File: src/rtl/axis_bram_master.sv
`default_nettype none
// ============================================================================
// Module      : axis_bram_master
// Description : Streams a completed FFT frame out of the FFT working BRAM as
//               an AXI-Stream master. A go pulse in IDLE starts a frame of
//               FFT_SIZE words, read in natural or bit-reversed order. The
//               1-cycle BRAM read latency and downstream backpressure are
//               absorbed by a 2-entry output FIFO. tlast marks word
//               FFT_SIZE-1.
// Ports       : clk, reset_n            - clock, async active-low reset
//               axis_bram_master_go     - start pulse (sampled in IDLE only)
//               axis_bram_master_busy   - high while a frame is in progress
//               axis_bram_master_done   - pulse when the last beat is accepted
//               axis_mem2m_raddr/re     - BRAM read address / read enable
//               axis_mem2m_rdata        - BRAM data, valid one clock after re
//               axis_fft2out_*          - AXI-Stream master (tkeep all ones)
// Revision    : 1.0 - initial release
// ============================================================================
module axis_bram_master #(
    parameter int FFT_SIZE         = 4096,
    parameter int ADDR_WIDTH       = 12,
    parameter int DATA_WIDTH       = 64,
    parameter int BIT_REVERSE_READ = 0
) (
    input  logic                    clk,
    input  logic                    reset_n,
    input  logic                    axis_bram_master_go,
    output logic                    axis_bram_master_busy,
    output logic                    axis_bram_master_done,
    output logic [ADDR_WIDTH-1:0]   axis_mem2m_raddr,
    output logic                    axis_mem2m_re,
    input  logic [DATA_WIDTH-1:0]   axis_mem2m_rdata,
    output logic                    axis_fft2out_tvalid,
    input  logic                    axis_fft2out_tready,
    output logic [DATA_WIDTH-1:0]   axis_fft2out_tdata,
    output logic                    axis_fft2out_tlast,
    output logic [DATA_WIDTH/8-1:0] axis_fft2out_tkeep
);

    localparam logic [0:0] c_ST_IDLE = 1'b0;
    localparam logic [0:0] c_ST_READ = 1'b1;

    // Issue counter is one bit wider than the address so it can hold
    // FFT_SIZE, which is where it saturates.
    localparam logic [ADDR_WIDTH:0] c_FFT_SIZE = (ADDR_WIDTH+1)'(FFT_SIZE);
    localparam logic [ADDR_WIDTH:0] c_LAST_IDX = c_FFT_SIZE - (ADDR_WIDTH+1)'(1);

    logic [0:0]            r_state;
    logic [ADDR_WIDTH:0]   r_issue_cnt;
    logic                  r_inflight;
    logic                  r_inflight_last;
    logic [DATA_WIDTH-1:0] r_buf_data [0:1];
    logic                  r_buf_last [0:1];
    logic                  r_head;
    logic [1:0]            r_count;

    logic                  w_tvalid;
    logic                  w_pop;
    logic [2:0]            w_occ;
    logic                  w_re;
    logic                  w_done;
    logic                  w_tail;
    logic [ADDR_WIDTH-1:0] w_nat_addr;
    logic [ADDR_WIDTH-1:0] w_raddr;

    assign w_tvalid = (r_count != 2'd0);
    assign w_pop    = w_tvalid & axis_fft2out_tready;

    // Words already committed to this FIFO: buffered plus the one in flight
    // from the BRAM, less the one leaving this cycle. Keeping this below 2
    // before issuing guarantees the FIFO can never overflow.
    assign w_occ = {1'b0, r_count} + {2'b00, r_inflight} - {2'b00, w_pop};

    assign w_re = (r_state == c_ST_READ) && (r_issue_cnt < c_FFT_SIZE) &&
                  (w_occ < 3'd2);

    assign w_done = (r_state == c_ST_READ) && w_pop && r_buf_last[r_head];

    // Tail slot; a full FIFO never coincides with a capture.
    assign w_tail = r_head ^ r_count[0];

    assign w_nat_addr = r_issue_cnt[ADDR_WIDTH-1:0];

    generate
        if (BIT_REVERSE_READ != 0) begin : g_bitrev
            for (genvar i = 0; i < ADDR_WIDTH; i++) begin : g_bit
                assign w_raddr[i] = w_nat_addr[ADDR_WIDTH-1-i];
            end
        end else begin : g_natural
            assign w_raddr = w_nat_addr;
        end
    endgenerate

    always_ff @(posedge clk or negedge reset_n) begin
        if (!reset_n) begin
            r_state         <= c_ST_IDLE;
            r_issue_cnt     <= '0;
            r_inflight      <= 1'b0;
            r_inflight_last <= 1'b0;
            r_buf_data[0]   <= '0;
            r_buf_data[1]   <= '0;
            r_buf_last[0]   <= 1'b0;
            r_buf_last[1]   <= 1'b0;
            r_head          <= 1'b0;
            r_count         <= 2'd0;
        end else begin
            // Exactly one cycle of BRAM latency: a read issued now lands next edge.
            r_inflight      <= w_re;
            r_inflight_last <= w_re && (r_issue_cnt == c_LAST_IDX);

            if (w_re) begin
                r_issue_cnt <= r_issue_cnt + (ADDR_WIDTH+1)'(1);
            end

            case (r_state)
                c_ST_IDLE: begin
                    if (axis_bram_master_go) begin
                        r_state     <= c_ST_READ;
                        r_issue_cnt <= '0;
                        r_head      <= 1'b0;
                        r_count     <= 2'd0;
                    end
                end
                c_ST_READ: begin
                    if (w_done) begin
                        r_state <= c_ST_IDLE;
                    end
                end
                default: r_state <= c_ST_IDLE;
            endcase

            if (r_inflight) begin
                r_buf_data[w_tail] <= axis_mem2m_rdata;
                r_buf_last[w_tail] <= r_inflight_last;
            end

            if (w_pop) begin
                r_head <= ~r_head;
            end

            // Simultaneous capture and pop leave the occupancy unchanged.
            case ({r_inflight, w_pop})
                2'b10:   r_count <= r_count + 2'd1;
                2'b01:   r_count <= r_count - 2'd1;
                default: r_count <= r_count;
            endcase
        end
    end

    assign axis_bram_master_busy = (r_state != c_ST_IDLE);
    assign axis_bram_master_done = w_done;
    assign axis_mem2m_re         = w_re;
    assign axis_mem2m_raddr      = w_raddr;
    assign axis_fft2out_tvalid   = w_tvalid;
    assign axis_fft2out_tdata    = r_buf_data[r_head];
    assign axis_fft2out_tlast    = r_buf_last[r_head];
    assign axis_fft2out_tkeep    = '1;

endmodule
`default_nettype wire

File: config.mk
export PLATFORM = ihp-sg13g2
export DESIGN_NAME = axis_bram_master
export DESIGN_NICKNAME = d
export VERILOG_FILES = /design/src/rtl/axis_bram_master.sv
export SDC_FILE = /design/constraint.sdc
export NUM_CORES = 1
export LEC_CHECK = 0
export BUFFER_PORTS_ARGS = -buffer_cell sg13g2_buf_2
export CAP_MARGIN = 20
export CORE_UTILIZATION = 29
export CTS_CLUSTER_SIZE = 7
export DETAILED_ROUTE_END_ITERATION = 10
export HOLD_SLACK_MARGIN = 0.08
export RECOVER_POWER = 100
export REMOVE_ABC_BUFFERS = 1
export SYNTH_ARGS = -nofsm -noshare
export SYNTH_HDL_FRONTEND = slang
export SYNTH_SLANG_ARGS = --single-unit
export TNS_END_PERCENT = 30
File: constraint.sdc
create_clock -name clk -period 1.4 [get_ports clk]
set_input_delay 0.21 -clock clk [delete_from_list [all_inputs] [get_ports clk]]
set_output_delay 0.21 -clock clk [all_outputs]
set_load 0.03 [all_outputs]
==> qor.yml, run 1 <==
total_leakage_power_nw: 1670
period_needed_ns: 1.33
overflow: 0
cts_tree: "built"
hold_path.class: "primary input to flip-flop"
power.internal_mw: 16.5
path_max_fanout: 8
clockBufferDepth: 3
drtIter0Drc: 172
ys_types: 28
status: "finished with violations"
syn_avg_cell_area_um2: 25.6
grt.total_usage: 0.0559
top_layer: "Metal4"
min_period_over_period: 0.950
required_ns: 1.19
num_antenna_cells: 0
cap_violations: 0
clk-insertion-delay-late_ns: 0.36
io_buffers: 148
syn_area_mm2: 0.0121
path_class: "flip-flop to primary output"
routed-wl-metal3_um: 11200
p_per_area_mw_per_mm2: 1360
clkSinkCount: 149
worstMarginPinSlew_ns: 0.254
p_sw_mw: 5.98
gp_congestion: 0.522
worst_r2r_endpoint: "r_issue_cnt[3]"
start_util: 0.297
ys_seq_elements: 149
metal4_length_um: 148
violations: "max-fanout violations"
p_comb_frac: 0.369
grt_pass1_vias: 5168
drc_errors: 0
max_freq_mhz: 752
stdcell_count: 792
reg2reg_depth: 7
r2r-start: "r_inflight"
p_seq_frac: 0.414
final_layout_size_suffix_gt1_frac: 0.289
slowest_stage: "dfrbpq_2"
synth_warnings: 1
holdWs_ns: 0.128
area_growth_pct: 36.2
fin_area_mm2: 0.0165
drt_pass1_iterations: 4
grt_pass1_wl_um: 36900
hpwlAfterDp_um: 17500
slew_headroom: 0.899
ant_nets: 0
finalHoldViolations: 0
rsz0062_at_grt: "yes"
rrSetupSlack_ns: 0.18
antenna_found_initial: 0
max-vdd-ir-drop_mv: 8.99
setup_viol: 0
drv_fanout: 1
totalWireLength_um: 23800
syn_inst: 474
num_io_pins: 157
wl_per_cell_um: 30.1
fin_nets: 851
dp_cells: 662
clockPowerShare: 0.218
finalPower_mw: 22.5
vias: 4465
slowest_delay_ns: 0.22
die_h_um: 240
num_rows: 53
core_area_mm2: 0.0409
skew_ns: 0.00365
yosysSeqAreaShare: 0.601
slew_violations: 0
path_cells: "buf_16 -> buf_4 -> mux2_1 -> buf_2"
tap_cells: 0
min_path_cells: 3
critPathCaptureType: "primary output"
place_area_mm2: 0.0138
cts_made_buffers: 49
startpoint_type: "flip-flop"
clk_pin_slew_ns: 0.03
hold_path_end: "r_count[0]"
viasPerCell: 5.64
cts-root-buf: "buf_8"
metal2Wirelength_um: 12500
fp.dieW_um: 240
grt_max_degree: 17
die_area_mm2: 0.0574
htree_levels: 5
hp-start: "axis_fft2out_tready"
arrival_ns: 1.12
switching_share: 0.266
-- sequential cells by signal, summed over array words and instances, names as in the netlist --
| register | flops |
|---|---|
| r_buf_last | 2 |
| r_buf_data | 128 |
| r_inflight | 1 |
| r_issue_cnt | 13 |
| axis_bram_master_busy | 1 |
| r_count | 2 |
| r_head | 1 |
| r_inflight_last | 1 |
-- worst max path at each step --
stage,start,endpoint,slack [ns]
2_1_floorplan,r_head,r_buf_data[100],-1.91
3_3_place_gp,axis_fft2out_tready,r_issue_cnt[3],0.16
3_5_place_dp,axis_fft2out_tready,r_issue_cnt[3],0.16
4_1_cts,r_head,axis_fft2out_tdata[13],-0.004
5_1_grt,r_inflight,axis_mem2m_re,-0.02
6_report,r_head,axis_fft2out_tdata[3],0.07
-- power by group through the flow --
stage,clock network (mW),logic (mW),registers [mW]
after floorplan,0,5.28,9.27
after detailed placement,0,8.10,9.36
after CTS,4.96,8.35,9.33
after global routing,5.18,8.94,9.48
after global placement,0,8.09,9.34
final,4.90,8.30,9.31
-- layout make-up --
class                   instances  area [µm²]
clock buffers                  49        1500
clock inverters                11        59.9
fillers                      2380       24300
inverters                       6        32.7
multi-input cells             271        4330
flip-flops and latches        149        7300
tie cells                       8        58.1
repair buffers                298        3250
-- layer usage --
layer	vias up	global-route usage
Metal1	2406	-
Metal4	0	0
Metal3	20	0.0931
Metal5	-	0
Metal2	2039	0.134
-- cell usage after synthesis --
cell | instances | area [µm²]
xnor2_1 | 3 | 43.5
mux2_1 | 199 | 3610
tiehi | 1 | 7.26
nand2_1 | 6 | 43.5
nor2b_1 | 4 | 36.3
nand3b_1 | 2 | 25.4
or3_1 | 6 | 76.2
and2_1 | 2 | 18.1
nor2_2 | 1 | 10.9
nor3_1 | 2 | 18.1
inv_1 | 6 | 32.7
nand2b_1 | 2 | 18.1
buf_8 | 2 | 47.2
nor4_1 | 1 | 10.9
nor2b_2 | 1 | 12.7
a21oi_2 | 1 | 14.5
nand3_1 | 5 | 45.4
or3_2 | 3 | 43.5
a21oi_1 | 9 | 81.6
o21ai_1 | 10 | 90.7
nand4_1 | 2 | 21.8
nor2_1 | 8 | 58.1
buf_1 | 24 | 174
and4_1 | 2 | 29.0
dfrbpq_1 | 149 | 7300
buf_4 | 13 | 189
or2_1 | 2 | 18.1
buf_2 | 8 | 72.6
-- repair_timing --
item,CTS,global route
gates cloned,0,0
endpoints found under the setup margin,54,40
hold buffers,66,0
setup buffers,1,3
pin swaps,1,1
resized for setup,20,9
hold endpoints to repair,130,0
-- stage by stage --
stage | utilization | setup TNS, ns | setup slack (ns)
after CTS | 0.404 | -0.00397 | -0.00397
after detailed placement | 0.338 | 0 | 0.158
after floorplan | - | -266.32 | -1.91
after global placement | 0.338 | 0 | 0.160
after global routing | 0.405 | -0.0802 | -0.0176
final | 0.405 | 0 | 0.0701
-- cells in the final DEF (no fill, tap or decap), types with 2 or more instances in the layout --
| master | count |
|---|---|
| dfrbpq_1 | 148 |
| nor2_1 | 8 |
| o21ai_1 | 10 |
| and2_1 | 2 |
| or3_1 | 6 |
| buf_4 | 8 |
| buf_1 | 62 |
| a21oi_1 | 9 |
| dlygate4sd3_1 | 66 |
| nor3_1 | 2 |
| nor2b_1 | 3 |
| xnor2_1 | 3 |
| nor2b_2 | 2 |
| buf_8 | 40 |
| nand3_1 | 5 |
| or3_2 | 3 |
| nand4_1 | 2 |
| nand2_1 | 6 |
| buf_2 | 154 |
| inv_1 | 17 |
| nand3b_1 | 2 |
| tiehi | 8 |
| buf_16 | 17 |
| mux2_1 | 198 |
| nand2b_1 | 2 |
| or2_1 | 2 |
-- kinds of logic after synthesis --
group,count (synthesis),synth area share
flip-flops,149,0.601
other,1,0.000597
AND/OR/NAND/NOR,49,0.0400
buffers and inverters,53,0.0424
multiplexers,199,0.297
XOR/XNOR,3,0.00358
AO/OA/AOI/OAI,20,0.0154
-- critical path, delay by kind of cell, from the launching register on --
family,cells,cell delay [ns]
mux,1,0.18
buf+inv,3,0.35
flops,1,0.22
No activity file was read; power rests on OpenSTA's default activity.
==> inputs of run 2 (changes only) <==
--- a/config.mk
+++ b/config.mk
@@ -8,6 +8,7 @@
 export BUFFER_PORTS_ARGS = -buffer_cell sg13g2_buf_2
 export CAP_MARGIN = 20
 export CORE_UTILIZATION = 29
+export CTS_BUF_LIST = sg13g2_buf_16
 export CTS_CLUSTER_SIZE = 7
 export DETAILED_ROUTE_END_ITERATION = 10
 export HOLD_SLACK_MARGIN = 0.08
==> run 2 against run 1 <==
The flow still finishes with violations (max-fanout violations). Clock skew rose by 0.0023 ns. Global-route usage fell by 0.17 points. Non-clock buffer count fell by 70. Core utilization fell by 1.4 points. First-iteration DRC count fell by 35%. Die area did not move. Routed wire length fell by 3.5%. Register-to-register slack got worse by 0.05 ns. Critical path type unchanged. Largest cell class unchanged.
==> qor.yml, run 2 (synthesis gave the netlist of run 1 again) <==
worstMarginPinSlew_ns: 0.247  # -0.00731 ns
path_class: "flip-flop to primary output"
period_needed_ns: 1.31  # -0.0153 ns
min_period_over_period: 0.939  # -0.0109
biggestRegsByFlops: "r_buf_data (128), r_issue_cnt (13)"
max-vdd-ir-drop_mv: 10.7  # +19%
clk-insertion-delay-late_ns: 0.28  # -0.08 ns
reg2reg_depth: 7  # unchanged
grt_max_degree: 17  # unchanged
wl_per_cell_um: 31.8  # +5.8%
num_io_pins: 157  # unchanged
skew_ns: 0.00597  # +0.00232 ns
tns_ns: 0  # unchanged
rsz0062_at_grt: "yes"
layout_common_cells: "mux2_1 (198), dfrbpq_1 (149), buf_2 (138)"
r2r-start: "axis_bram_master_busy"
gp_congestion: 0.522  # unchanged
violations: "max-fanout violations"
io_buffers: 148  # unchanged
p_per_area_mw_per_mm2: 1510  # +11%
critPathBufInv: 2  # -1
num_rows: 53  # unchanged
totalWireLength_um: 23000  # -3.5%
grt_pass1_wl_um: 35500  # -3.8%
place_area_mm2: 0.0138  # unchanged
finalPower_mw: 24.1  # +7.0%
cts_tree: "built"
viasPerCell: 5.79  # +2.6%
drc_errors: 0  # unchanged
slowest_stage: "dfrbpq_1"
slew_violations: 0  # unchanged
regMostFlops: "r_buf_data"
num_antenna_cells: 0  # unchanged
antenna_found_initial: 0  # unchanged
arrival_ns: 1.10  # -0.02 ns
required_ns: 1.19  # about the same
slew_headroom: 0.902  # +0.00291
clkSinkCount: 149  # unchanged
cap_violations: 0  # unchanged
hpwlAfterDp_um: 17500  # unchanged
clockBufferDepth: 3  # unchanged
hold_path.class: "primary input to flip-flop"
max_freq_mhz: 761  # +1.2%
hp-start: "axis_bram_master_go"
hold_path_end: "axis_bram_master_busy"
critPathTopFamily: "buffers and inverters"
clk_pin_slew_ns: 0.02  # about the same
critPathCaptureType: "primary output"
fin_nets: 781  # -8.2%
path_cells: "buf_8 -> mux2_2 -> and4_2 -> buf_4"
path_max_fanout: 8  # unchanged
cts-root-buf: "buf_16"
core_area_mm2: 0.0409  # unchanged
vias: 4177  # -6.5%
drtIter0Drc: 111  # -35%
fp.dieW_um: 240  # unchanged
setup_viol: 0  # unchanged
total_leakage_power_nw: 1700  # +1.6%
finalHoldViolations: 0  # unchanged
cts_made_buffers: 49  # unchanged
final_common_cell: "mux2_1"
fin_util: 0.391  # -0.0138
die_h_um: 240  # unchanged
fin_area_mm2: 0.0160  # -3.4%
largest_reg_flops: 128  # unchanged
grt.total_usage: 0.0541  # -0.00174
htree_levels: 5  # unchanged
startpoint_type: "flip-flop"
drt_pass1_iterations: 4  # unchanged
status: "finished with violations"
worst_r2r_endpoint: "r_issue_cnt[3]"
overflow: 0  # unchanged
final_layout_size_suffix_gt1_frac: 0.280  # -0.00936
ant_nets: 0  # unchanged
start_util: 0.297  # unchanged
drv_fanout: 1  # unchanged
grt_pass1_vias: 4893  # -5.3%
min_path_cells: 3  # unchanged
rrSetupSlack_ns: 0.13  # -0.05 ns
holdWs_ns: 0.114  # -0.0138 ns
tap_cells: 0  # unchanged
die_area_mm2: 0.0574  # unchanged
area_growth_pct: 31.5
slowest_delay_ns: 0.20  # -0.02 ns
## run 2: changes by cell type in the layout (fill, tap and decap cells not counted), sizes merged
cell | before | now
dlygate4sd3 | 66 | 0
buf | 281 | 277
## run 2: per-stage QoR
| step | worst slack, ns | std cells |
|---|---|---|
| after detailed placement | 0.158 | 662 |
| after CTS | -0.0309 | 722 |
| final | 0.0854 | 722 |
| after floorplan | -1.91 | 434 |
| after global placement | 0.160 | 662 |
| after global routing | -0.0157 | 722 |
## run 2: worst max path at each step
stage                              to  cells past startpoint  slack [ns]                start
5_1_grt        axis_fft2out_tdata[13]                      4       -0.02               r_head
4_1_cts         axis_bram_master_done                      4       -0.03               r_head
3_3_place_gp           r_issue_cnt[3]                      8        0.16  axis_fft2out_tready
2_1_floorplan         r_buf_data[100]                      3       -1.91               r_head
3_5_place_dp           r_issue_cnt[3]                      8        0.16  axis_fft2out_tready
6_report        axis_bram_master_done                      4        0.09               r_head
## run 2: layout make-up
type | instances | area [µm²]
Timing Repair Buffer | 228 | 1980
Inverter | 6 | 32.7
Clock buffer | 49 | 2220
Multi-Input combinational cell | 271 | 4330
Sequential cell | 149 | 7300
Fill cell | 2421 | 24900
Clock inverter | 11 | 59.9
Tie cell | 8 | 58.1
## run 2: power breakdown
| part | internal [mW] | switching (mW) |
|---|---|---|
| Sequential | 8.64 | 0.669 |
| Clock | 5.09 | 1.78 |
| Combinational | 4.17 | 3.75 |
| Total | 17.9 | 6.19 |
## run 2: worst register-to-register path, stage delays in order (launching register included)
cell and delay [ns]:
dfrbpq_1 0.20, nor2b_1 0.15, and2_1 0.14, o21ai_1 0.12
buf_1 0.13, buf_1 0.15, or3_2 0.19, a21oi_1 0.06
## run 2: per-layer routing
layer / GRT usage / up-vias / wire [µm]
Metal5: 0 / - / 0
Metal2: 0.126 / 1906 / 11900
Metal3: 0.0935 / 2 / 11000
Metal1: - / 2269 / -
Metal4: 0 / 0 / 1
## run 2: what timing repair did
action	in CTS	in global routing
hold buffers	0	0
setup buffers	0	0
endpoints found under the setup margin	45	33
gates resized for setup	8	8
endpoints found under the hold margin	0	0
pin swaps	0	1
==> inputs of run 3 (changes only) <==
--- a/config.mk
+++ b/config.mk
@@ -5,13 +5,18 @@
 export SDC_FILE = /design/constraint.sdc
 export NUM_CORES = 1
 export LEC_CHECK = 0
+export ABC_AREA = 0
 export BUFFER_PORTS_ARGS = -buffer_cell sg13g2_buf_2
 export CAP_MARGIN = 20
+export CELL_PAD_IN_SITES_DETAIL_PLACEMENT = 1
+export CELL_PAD_IN_SITES_GLOBAL_PLACEMENT = 2
+export CORE_MARGIN = 22
 export CORE_UTILIZATION = 29
 export CTS_BUF_LIST = sg13g2_buf_16
 export CTS_CLUSTER_SIZE = 7
 export DETAILED_ROUTE_END_ITERATION = 10
 export HOLD_SLACK_MARGIN = 0.08
+export PLACE_DENSITY_LB_ADDON = 0.1
 export RECOVER_POWER = 100
 export REMOVE_ABC_BUFFERS = 1
 export SYNTH_ARGS = -nofsm -noshare
==> run 3 against run 2 <==
Flip-flop and latch count did not move. The run still ends with max-fanout violations unresolved. Non-clock buffer count up 6. Clock power about the same. Highest routed layer unchanged. Clock-buffer cell count is the same. Die area increased by 7.7%.
==> qor.yml, run 3 (synthesis gave the netlist of run 1 again) <==
rsz0062_at_grt: "yes"
tap_cells: 0  # unchanged
htree_levels: 5  # unchanged
regMostFlops: "r_buf_data"
final_common_cell: "mux2_1"
largest_reg_flops: 128  # unchanged
reg2reg_depth: 5  # -2
die_h_um: 249  # +3.8%
drt_pass1_iterations: 4  # unchanged
hpwlAfterDp_um: 19900  # +14%
cts-root-buf: "buf_16"
place_area_mm2: 0.0136  # -1.1%
io_buffers: 148  # unchanged
setup_viol: 0  # unchanged
startpoint_type: "flip-flop"
rrSetupSlack_ns: 0.09  # -0.04 ns
die_area_mm2: 0.0618  # +7.7%
viasPerCell: 5.96  # +3.1%
dp_cells: 651  # -1.7%
required_ns: 1.19  # about the same
num_rows: 53  # unchanged
stdcell_count: 728  # +0.83%
wl_per_cell_um: 35.6  # +12%
arrival_ns: 1.13  # +0.03 ns
period_needed_ns: 1.34  # +0.0276 ns
final_layout_size_suffix_gt1_frac: 0.272  # -0.00780
clkSinkCount: 149  # unchanged
cts_made_buffers: 49  # unchanged
violations: "max-fanout violations"
worstMarginPinSlew_ns: 0.268  # +0.0216 ns
total_leakage_power_nw: 1650  # -3.2%
clk_pin_slew_ns: 0.02  # about the same
drv_fanout: 1  # unchanged
ant_nets: 0  # unchanged
post-place-ws_ns: 0.173  # +0.0151 ns
layout_common_cells: "mux2_1 (199), dfrbpq_1 (149), buf_2 (135)"
skew_ns: 0.0125  # +0.00651 ns
fin_util: 0.395  # +0.00373
num_io_pins: 157  # unchanged
finalHoldViolations: 0  # unchanged
antenna_found_initial: 0  # unchanged
clk-insertion-delay-late_ns: 0.29  # about the same
finalWorstSetupSlack_ns: 0.0579  # -0.0276 ns
fin_area_mm2: 0.0162  # +1.2%
max_freq_mhz: 745  # -2.1%
r2r-start: "r_head"
path_max_fanout: 8  # unchanged
status: "finished with violations"
cap_violations: 0  # unchanged
hold_path_end: "axis_bram_master_busy"
slew_headroom: 0.893  # -0.00861
gp_congestion: 0.522  # about the same
grt_max_degree: 17  # unchanged
overflow: 0  # unchanged
cts_setup_buffers: 0  # unchanged
cts_tree: "built"
area_growth_pct: 33.1
drtIter0Drc: 62  # -44%
finalPower_mw: 24.2  # +0.47%
hold_path.class: "primary input to flip-flop"
holdWs_ns: 0.120  # +0.00568 ns
grt_pass1_vias: 5158  # +5.4%
vias: 4341  # +3.9%
min_period_over_period: 0.959  # +0.0197
critPathCaptureType: "primary output"
hp-start: "axis_bram_master_go"
totalWireLength_um: 25900  # +13%
p_per_area_mw_per_mm2: 1500  # -0.71%
grt.total_usage: 0.0559  # +0.00171
fp.dieW_um: 249  # +3.8%
core_area_mm2: 0.0410  # +0.24%
start_util: 0.297  # -0.000698
drc_errors: 0  # unchanged
grt_pass1_wl_um: 38500  # +8.5%
fillers: 2607  # +7.7%
tns_ns: 0  # unchanged
path_class: "flip-flop to primary output"
slew_violations: 0  # unchanged
num_antenna_cells: 0  # unchanged
fin_nets: 787  # +0.77%
max-vdd-ir-drop_mv: 15.5  # +45%
worst_r2r_endpoint: "r_buf_data[55]"
min_path_cells: 3  # unchanged
clockBufferDepth: 3  # unchanged
biggestRegsByFlops: "r_buf_data (128), r_issue_cnt (13)"
## run 3: worst max path at each step
stage / start / endpoint / slack, ns
floorplan: r_head / r_buf_data[100] / -1.91
global placement: r_count[0] / r_buf_data[96] / 0.21
detailed placement: r_head / axis_fft2out_tdata[1] / 0.17
CTS: r_head / axis_fft2out_tdata[12] / -0.01
global route: r_inflight / axis_mem2m_re / -0.03
finish: r_head / axis_fft2out_tdata[26] / 0.06
## run 3: what timing repair did
| action | CTS | global route |
|---|---|---|
| resized for setup | 13 | 3 |
| hold buffers | 0 | 17 |
| setup endpoints to repair | 55 | 26 |
| endpoints found under the hold margin | 0 | 29 |
## run 3: worst max-delay path: stages (launching register included)
cell,delay [ns]
dfrbpq_1,0.26
buf_8,0.13
buf_4,0.13
mux2_1,0.19
buf_2,0.13
## run 3: cell type report
| class | instances | area [µm²] | area share |
|---|---|---|---|
| inverters | 6 | 32.7 | 0.00202 |
| multi-input cells | 271 | 4330 | 0.268 |
| tie cells | 8 | 58.1 | 0.00359 |
| clock inverters | 11 | 59.9 | 0.00370 |
| clock buffers | 49 | 2220 | 0.137 |
| flip-flops and latches | 149 | 7300 | 0.451 |
| repair buffers | 234 | 2170 | 0.134 |
## run 3: power by group
part           total, mW  internal [mW]  switching [mW]
combinational       7.99           4.14            3.85
clock               6.85           5.08            1.77
sequential          9.35           8.64           0.717
total               24.2           17.9            6.33
## run 3: per-layer routing
layer,wire length (µm),global-route usage,part of all wire,vias to the layer above
Metal5,0,0,0,-
Metal4,15,0,0.00058,0
Metal3,12700,0.100,0.49,8
Metal2,13200,0.125,0.51,2057
Metal1,-,-,-,2276
